[config.mk]
export PLATFORM = asap7
export DESIGN_NAME = rx_frame_ctrl
export DESIGN_NICKNAME = d
export VERILOG_FILES = /design/src/rtl/rfid_rx_pkg.sv /design/src/rtl/rx_watchdog.sv /design/src/rtl/rx_frame_ctrl.sv
export SDC_FILE = /design/constraint.sdc
export NUM_CORES = 1
export LEC_CHECK = 0
export ABC_AREA = 0
export BUFFER_PORTS_ARGS = -buffer_cell BUFx2_ASAP7_75t_R
export CORE_MARGIN = 1.5
export CORE_UTILIZATION = 30
export CORNER = BC
export CTS_BUF_LIST = BUFx4_ASAP7_75t_R
export CTS_CLUSTER_DIAMETER = 20
export DETAILED_ROUTE_END_ITERATION = 6
export PLACE_DENSITY_LB_ADDON = 0.08
export SLEW_MARGIN = 0
export SYNTH_ARGS = -nofsm -noshare
export SYNTH_HDL_FRONTEND = slang
export SYNTH_SLANG_ARGS = --single-unit
export TNS_END_PERCENT = 50
[constraint.sdc]
# times in ps, capacitances in fF
create_clock -name clk -period 350 [get_ports clk]
set_input_delay 70 -clock clk [delete_from_list [all_inputs] [get_ports clk]]
set_output_delay 70 -clock clk [all_outputs]
set_load 0.5 [all_outputs]
[src/rtl/rfid_rx_pkg.sv]
// Shared types and constants for the reply-frame receive controller.
package rfid_rx_pkg;

    localparam int BANKS      = 9;
    localparam int BANK_WIDTH = $clog2(BANKS);

    typedef enum logic [1:0] {
        IDLE,
        ARMED,
        RECEIVE,
        DONE
    } rx_state_e;

endpackage

[src/rtl/rx_watchdog.sv]
// Loadable down-counter; expired flags the tick that would take it to zero,
// so the owner can react on the same edge the count runs out.
module rx_watchdog #(
    parameter int W = 16
) (
    input  logic         clk,
    input  logic         rst,
    input  logic         load,
    input  logic [W-1:0] load_val,
    input  logic         tick,
    output logic         expired
);

    logic [W-1:0] cnt_q, cnt_d;

    always_comb begin
        cnt_d = cnt_q;
        if (load) begin
            cnt_d = load_val;
        end else if (tick && (cnt_q != '0)) begin
            cnt_d = cnt_q - 1'b1;
        end
    end

    always_ff @(posedge clk or posedge rst) begin
        if (rst) begin
            cnt_q <= '0;
        end else begin
            cnt_q <= cnt_d;
        end
    end

    assign expired = tick && !load && (cnt_q <= W'(1));

endmodule

[src/rtl/rx_frame_ctrl.sv]
// Reply-frame receive controller: arms the preamble detector, waits for lock,
// then forwards a fixed number of payload bits under arm and gap watchdogs.
module rx_frame_ctrl
    import rfid_rx_pkg::*;
#(
    parameter int BANKS = rfid_rx_pkg::BANKS,
    parameter int LEN_W = 8,
    parameter int TMO_W = 16
) (
    input  logic                     clk,
    input  logic                     rst,
    input  logic                     arm,
    input  logic                     abort,
    input  logic [LEN_W-1:0]         cfg_len,
    input  logic [TMO_W-1:0]         cfg_arm_tmo,
    input  logic [TMO_W-1:0]         cfg_gap_tmo,
    output logic                     det_rst,
    input  logic                     det_dat,
    input  logic                     det_vld,
    input  logic                     preamble_detected,
    input  logic [$clog2(BANKS)-1:0] frequency_bank,
    output logic                     frame_dat,
    output logic                     frame_vld,
    output logic                     frame_last,
    output logic [$clog2(BANKS)-1:0] frame_bank,
    output logic                     busy,
    output logic                     done,
    output logic                     err_tmo,
    output logic                     err_gap,
    output logic                     err_cfg
);

    rx_state_e state_q, state_d;

    logic [LEN_W-1:0] len_q, len_d;
    logic [LEN_W-1:0] bit_cnt_q, bit_cnt_d, bit_cnt_inc;
    logic [TMO_W-1:0] gap_tmo_q, gap_tmo_d;

    logic                     det_rst_q, det_rst_d;
    logic                     frame_dat_q, frame_dat_d;
    logic                     frame_vld_q, frame_vld_d;
    logic                     frame_last_q, frame_last_d;
    logic [$clog2(BANKS)-1:0] frame_bank_q, frame_bank_d;
    logic                     busy_q, busy_d;
    logic                     done_q, done_d;
    logic                     err_tmo_q, err_tmo_d;
    logic                     err_gap_q, err_gap_d;
    logic                     err_cfg_q, err_cfg_d;

    logic arm_ok, lock, accept_bit;
    logic arm_tick, arm_expired;
    logic gap_load, gap_tick, gap_expired;

    // Abort masks every qualified event so nothing is latched or pulsed on that edge.
    assign arm_ok      = (state_q == IDLE) && arm && (cfg_len != '0) && !abort;
    assign lock        = (state_q == ARMED) && preamble_detected && !abort;
    assign accept_bit  = (state_q == RECEIVE) && det_vld && !frame_last_q && !abort;
    assign bit_cnt_inc = bit_cnt_q + 1'b1;

    assign arm_tick = (state_q == ARMED);
    assign gap_load = lock || accept_bit;
    assign gap_tick = (state_q == RECEIVE) && !det_vld && !frame_last_q;

    // The arm timeout is only needed at load time, so the timer itself holds it.
    rx_watchdog #(.W(TMO_W)) u_arm_wdg (
        .clk      (clk),
        .rst      (rst),
        .load     (arm_ok),
        .load_val (cfg_arm_tmo),
        .tick     (arm_tick),
        .expired  (arm_expired)
    );

    rx_watchdog #(.W(TMO_W)) u_gap_wdg (
        .clk      (clk),
        .rst      (rst),
        .load     (gap_load),
        .load_val (gap_tmo_q),
        .tick     (gap_tick),
        .expired  (gap_expired)
    );

    always_ff @(posedge clk or posedge rst) begin
        if (rst) begin
            state_q <= IDLE;
        end else begin
            state_q <= state_d;
        end
    end

    // RECEIVE lingers one cycle after the last bit so done trails frame_last.
    always_comb begin
        state_d = state_q;
        case (state_q)
            IDLE: begin
                if (arm_ok) state_d = ARMED;
            end
            ARMED: begin
                if (preamble_detected) state_d = RECEIVE;
                else if (arm_expired)  state_d = IDLE;
            end
            RECEIVE: begin
                if (frame_last_q)                  state_d = DONE;
                else if (!det_vld && gap_expired)  state_d = IDLE;
            end
            DONE:    state_d = IDLE;
            default: state_d = IDLE;
        endcase
        if (abort) state_d = IDLE;
    end

    always_comb begin
        len_d        = len_q;
        gap_tmo_d    = gap_tmo_q;
        bit_cnt_d    = bit_cnt_q;
        frame_bank_d = frame_bank_q;
        frame_vld_d  = 1'b0;
        frame_dat_d  = 1'b0;
        frame_last_d = 1'b0;

        if (arm_ok) begin
            len_d     = cfg_len;
            gap_tmo_d = cfg_gap_tmo;
        end
        if (lock) begin
            bit_cnt_d    = '0;
            frame_bank_d = frequency_bank;
        end
        if (accept_bit) begin
            bit_cnt_d    = bit_cnt_inc;
            frame_vld_d  = 1'b1;
            frame_dat_d  = det_dat;
            frame_last_d = (bit_cnt_inc == len_q);
        end

        done_d    = (state_d == DONE);
        err_tmo_d = (state_q == ARMED) && !preamble_detected && arm_expired && !abort;
        err_gap_d = (state_q == RECEIVE) && !frame_last_q && !det_vld && gap_expired && !abort;
        err_cfg_d = (state_q == IDLE) && arm && (cfg_len == '0) && !abort;
        busy_d    = (state_d != IDLE);
        det_rst_d = (state_d == IDLE);
    end

    always_ff @(posedge clk or posedge rst) begin
        if (rst) begin
            len_q        <= '0;
            gap_tmo_q    <= '0;
            bit_cnt_q    <= '0;
            det_rst_q    <= 1'b1;
            frame_dat_q  <= 1'b0;
            frame_vld_q  <= 1'b0;
            frame_last_q <= 1'b0;
            frame_bank_q <= '0;
            busy_q       <= 1'b0;
            done_q       <= 1'b0;
            err_tmo_q    <= 1'b0;
            err_gap_q    <= 1'b0;
            err_cfg_q    <= 1'b0;
        end else begin
            len_q        <= len_d;
            gap_tmo_q    <= gap_tmo_d;
            bit_cnt_q    <= bit_cnt_d;
            det_rst_q    <= det_rst_d;
            frame_dat_q  <= frame_dat_d;
            frame_vld_q  <= frame_vld_d;
            frame_last_q <= frame_last_d;
            frame_bank_q <= frame_bank_d;
            busy_q       <= busy_d;
            done_q       <= done_d;
            err_tmo_q    <= err_tmo_d;
            err_gap_q    <= err_gap_d;
            err_cfg_q    <= err_cfg_d;
        end
    end

    assign det_rst    = det_rst_q;
    assign frame_dat  = frame_dat_q;
    assign frame_vld  = frame_vld_q;
    assign frame_last = frame_last_q;
    assign frame_bank = frame_bank_q;
    assign busy       = busy_q;
    assign done       = done_q;
    assign err_tmo    = err_tmo_q;
    assign err_gap    = err_gap_q;
    assign err_cfg    = err_cfg_q;

endmodule

---- Word level (Yosys, flattened, before mapping) ----
Cells that the tools add are included.
word-level totals
  output and inout port bits .............. 13
  register bits after elaboration ......... 79
  logic and storage cells ................. 85
cells by class
  muxes and demuxes ....................... 16
  eq/ne operators ......................... 5
  reductions and logical operators ........ 43
  order comparisons ....................... 2
  add/subtract/negate cells ............... 3
operator list
  operator                 count
  $mux W16                 4
  $le A16 B1 Y1 const B    2
  $reduce_bool A16 Y1      2
  $sub A16 B1 Y16 const B  2
  $logic_and A1 B1 Y1      26
  $mux W8                  2
  $mux W2                  6
  $add A8 B1 Y8 const B    1
  $eq A8 B8 Y1             1
  $logic_not A8 Y1         1
  $pmux W2 S4              1
  $reduce_bool A2 Y1       4
  $reduce_bool A8 Y1       1
  $eq A2 B2 Y1 const B     3
  $logic_not A1 Y1         6
  $logic_not A2 Y1         2
  $mux W1                  3
  $eq A2 B1 Y1 const B     1
  $logic_or A1 B1 Y1       1

---- Logic depth before layout (Yosys ltp) ----
  depth after elaboration ................. 14
  depth in mapped cells ................... 8
  gate-level depth less buffers ........... 5

---- Hierarchy ----
Synthesis repeated with hierarchy kept, for this count alone.
second synthesis, totals
  cells, all modules ...................... 430
  area total of the unflattened synthesis .. 64.546 µm²
by module, submodules not included
  module         area each (µm²)  cells each  times used
  rx_frame_ctrl  33.840           226         1
  rx_watchdog    15.353           102         2

---- Least setup slack after synthesis ----
No wires, ideal clock.
  kind .................................... input to register
  from .................................... input port cfg_len[3]
  to ...................................... register u_arm_wdg.cnt_q[8]
  path buffers ............................ 3
  data required time ...................... 334.0 ps
  stages .................................. 8
  slack ................................... 118.0 ps
  data arrival time ....................... 216.0 ps
  library setup time ...................... 16.0 ps
  cells stage by stage .................... OR4x1 -> OR2x2 -> BUFx3 -> AO221x1 -> BUFx3 -> BUFx3 -> OA21x2 -> OAI22x1
between the ends
  longest elaborated chain between the ends .. 4
  elaborated cells on any way between the ends .. 5
  those cells by class .................... mux: 1; reduce/logical: 4
RTL lines
  element                                         RTL line             text
  from (decl)                                     rx_frame_ctrl.sv:14  input logic [LEN_W-1:0] cfg_len,
  $reduce_bool A8 Y1 (*)                          rx_frame_ctrl.sv:55  assign arm_ok = (state_q == IDLE) && arm && (cfg_len != '0) && !abort;
  $logic_and A1 B1 Y1 (*) (2 in series)           rx_frame_ctrl.sv:55
  $mux W16 or $reduce_bool A2 Y1 (tied branches)  --
  to (signal assigned)                            rx_watchdog.sv:29    cnt_q <= cnt_d;
  to (decl)                                       rx_watchdog.sv:14    logic [W-1:0] cnt_q, cnt_d;
Every way passes the cells marked *; elsewhere a longest branch is shown, timed or not.
A chain may end at the register's enable or synchronous reset.

---- Final worst setup path ----
  from .................................... register state_q[1]
  to ...................................... register u_gap_wdg.cnt_q[14]
between the ends
  longest elaborated chain between the ends .. 6
  elaborated cells on any way between the ends .. 13
  those cells by class .................... eq/ne: 2; mux: 1; reduce/logical: 10
RTL lines
  element                                         RTL line                                  text
  from (decl)                                     rx_frame_ctrl.sv:33                       rx_state_e state_q, state_d;
  from (signal assigned)                          rx_frame_ctrl.sv:87                       state_q <= state_d;
  $eq A2 B2 Y1                                    rx_frame_ctrl.sv:57, rx_frame_ctrl.sv:62
  $logic_and A1 B1 Y1 (3 in series)               rx_frame_ctrl.sv:57                       assign accept_bit = (state_q == RECEIVE) && det_vld && !frame_last_q && !abort;
  $logic_or A1 B1 Y1                              rx_frame_ctrl.sv:61                       assign gap_load = lock || accept_bit;
  $mux W16 or $reduce_bool A2 Y1 (tied branches)  --
  to (signal assigned)                            rx_watchdog.sv:29
  to (decl)                                       rx_watchdog.sv:14
Several ways; a longest one is shown, not always the timed one.

==> flow_summary.json <==
{
  "coreArea_um2": 209,
  "final_cell_area_um2": 76.0,
  "grt_pass1_vias": 4210,
  "wl_m2_um": 627,
  "fp.dieArea_um2": 313,
  "netlist_area_um2": 64.7,
  "rows": 53,
  "via_per_inst": 6.59,
  "root_buffer": "BUFx4",
  "worstSetupStartpointType": "register",
  "worst_pin_slew_ps": 127,
  "place.detailed.hpwl_um": 1050,
  "die_width_um": 17.7,
  "numCtsBuffers": 9,
  "syn_area_per_cell_um2": 0.147,
  "async_flop_share": 1.00,
  "drive_gt1_frac": 0.291,
  "drv_cap": 0,
  "cp.arrival_ps": 293,
  "min_path_type": "input port to async pin",
  "place_area_um2": 74.6,
  "wl_m3_um": 649,
  "track_usage": 0.0547,
  "clkSinkCount": 79,
  "dr.first_iter.drc_count": 87,
  "overflow": 0,
  "min_period_ps": 258,
  "finalMaxSlewViolations": 0,
  "clk_pin_slew_ps": 20,
  "worstPathRequired_ps": 385,
  "ys_ff_latch": 79,
  "fmax_mhz": 3870,
  "ir_drop_v": 0.00284,
  "ctsHoldBuffers": 0,
  "tns_ps": 0,
  "rsz0062_at_grt": "false",
  "finalSetupViolCount": 0,
  "routed_wl_um": 1410,
  "p_total_mw": 1.11,
  "fin_util": 0.363,
  "dp_cells": 671,
  "pin_count": 64,
  "grt_max_degree": 47,
  "grt_first_pass_wirelength_um": 2230,
  "cts_resized": 0,
  "final_cell_mix": "DFFASRHQNx1 (79), TIEHIx1 (79), BUFx2 (63)",
  "vias": 4529,
  "worstReg2RegStart": "state_q[1]",
  "htree_levels": 3,
  "ys_seq_area_frac": 0.463,
  "final_cells": 687,
  "post-route-drc-count": 0,
  "cts_tree": "done",
  "clock_latency_ps": 48,
  "wl_per_cell_um": 2.06,
  "pre_cts_ws_ps": 72.6,
  "synth_warnings": 1,
  "post-cts-setup-buffers": 0,
  "setup_slack_ps": 91.7,
  "diodes": 0,
  "fin_crit_sh": 0.738,
  "ys_types": 35,
  "yosys_most_used_dff": "DFFASRHQNx1",
  "finalHoldViolations": 0,
  "critical_path_class": "register to register",
  "wl_m4_um": 87,
  "status": "finished clean",
  "p_leak_nw": 35.6,
  "p_per_area_nw_per_um2": 14600,
  "areaGrowthSynthToFinish_pct": 17.5,
  "antenna_left": 0,
  "whs_ps": 18.2,
  "crit_path_max_fanout": 28,
  "die_y_um": 17.7,
  "nets": 627,
  "cp-startpoint": "state_q[1]",
  "clockBufferDepth": 2,
  "final.setup_skew_ps": 3.51,
  "initial_utilization": 0.309,
  "io_buffer_count": 63,
  "crit_path_end_kind": "register",
  "slew_headroom": 0.602,
  "gp_congestion": 0.561,
  "nFillCells": 1045,
  "dr.pass1.iters": 4,
  "syn_inst": 440
}
==> routing by layer <==
metal | part of all wire | global-route usage
M3 | 0.46 | 0.0997
M5 | 0.034 | 0.0197
M4 | 0.062 | 0.0161
M2 | 0.44 | 0.133
M6 | 0 | 0
M7 | 0 | 0
==> critical path, cell delays in order (launching register included) <==
cell and delay [ps]:
DFFASRHQNx1 59, INVx1 26, OR4x1 58, AND2x2 60
NOR2x1 17, AO31x2 21
==> synth_stat cells, types with 4 or more instances <==
master        n  share of area
AND2x2       12          0.016
AND3x1       23          0.031
AND4x1       22          0.035
AND5x1        4         0.0072
AO21x1       33          0.045
AO22x1        4         0.0081
AO32x1        7          0.013
AOI21x1       6          0.011
BUFx2        16          0.018
BUFx3         5         0.0068
DFFASRHQNx1  79           0.46
INVx1        45          0.030
NAND2x1      34          0.046
NAND3x1       5          0.012
NOR2x1       20          0.027
OA21x2       40          0.063
OAI21x1       7          0.013
OAI22x1       6          0.014
OR3x1        17          0.023
OR4x1        10          0.016
XNOR2x2      17          0.042
XOR2x2        5          0.012
==> final timing paths <==
check,slack (ps),cells past startpoint,to
max in group asynchronous,257,3,bit_cnt_q[4]
max reg2reg,92,5,u_gap_wdg.cnt_q[14]
min reg2reg,39,1,u_gap_wdg.cnt_q[15]
max,92,5,u_gap_wdg.cnt_q[14]
min,18,2,det_rst
min in group clk,32,2,frame_dat
==> flip-flops by register name, indices dropped and copies added (netlist names) <==
name             flops
bit_cnt_q            8
err_tmo              1
det_rst              1
frame_dat            1
state_q              2
u_gap_wdg.cnt_q     16
err_cfg              1
done                 1
err_gap              1
u_arm_wdg.cnt_q     16
busy                 1
frame_vld            1
len_q                8
frame_last           1
gap_tmo_q           16
frame_bank           4
==> cell type report <==
cell class                 count  area, µm²  area share
multi-input combinational    291       30.9       0.406
sequential                    79       29.9       0.394
inverter                      47       2.10      0.0276
clock buffer                  10       1.02      0.0134
tap                          106       3.09      0.0407
tie                           79       3.46      0.0455
clock inverter                 6      0.437     0.00575
timing repair buffer          69       5.12      0.0673
==> kinds of logic (layout without fill, tap and decap cells) <==
kind of cell / Yosys count / after routing / share of synthesized area
AO/OA/AOI/OAI: 117 / 117 / 0.200
XOR/XNOR: 22 / 22 / 0.0546
buffers and inverters: 69 / 132 / 0.0593
flip-flops: 79 / 79 / 0.463
other: 1 / 79 / 0.000676
AND/OR/NAND/NOR: 152 / 152 / 0.222
==> report_power, final <==
part           internal [mW]  switching (mW)  leakage, nW
Combinational          0.214           0.161         25.3
Sequential             0.422           0.112         9.17
Clock                 0.0763           0.126         1.05
(Power assumes the default switching activity.)
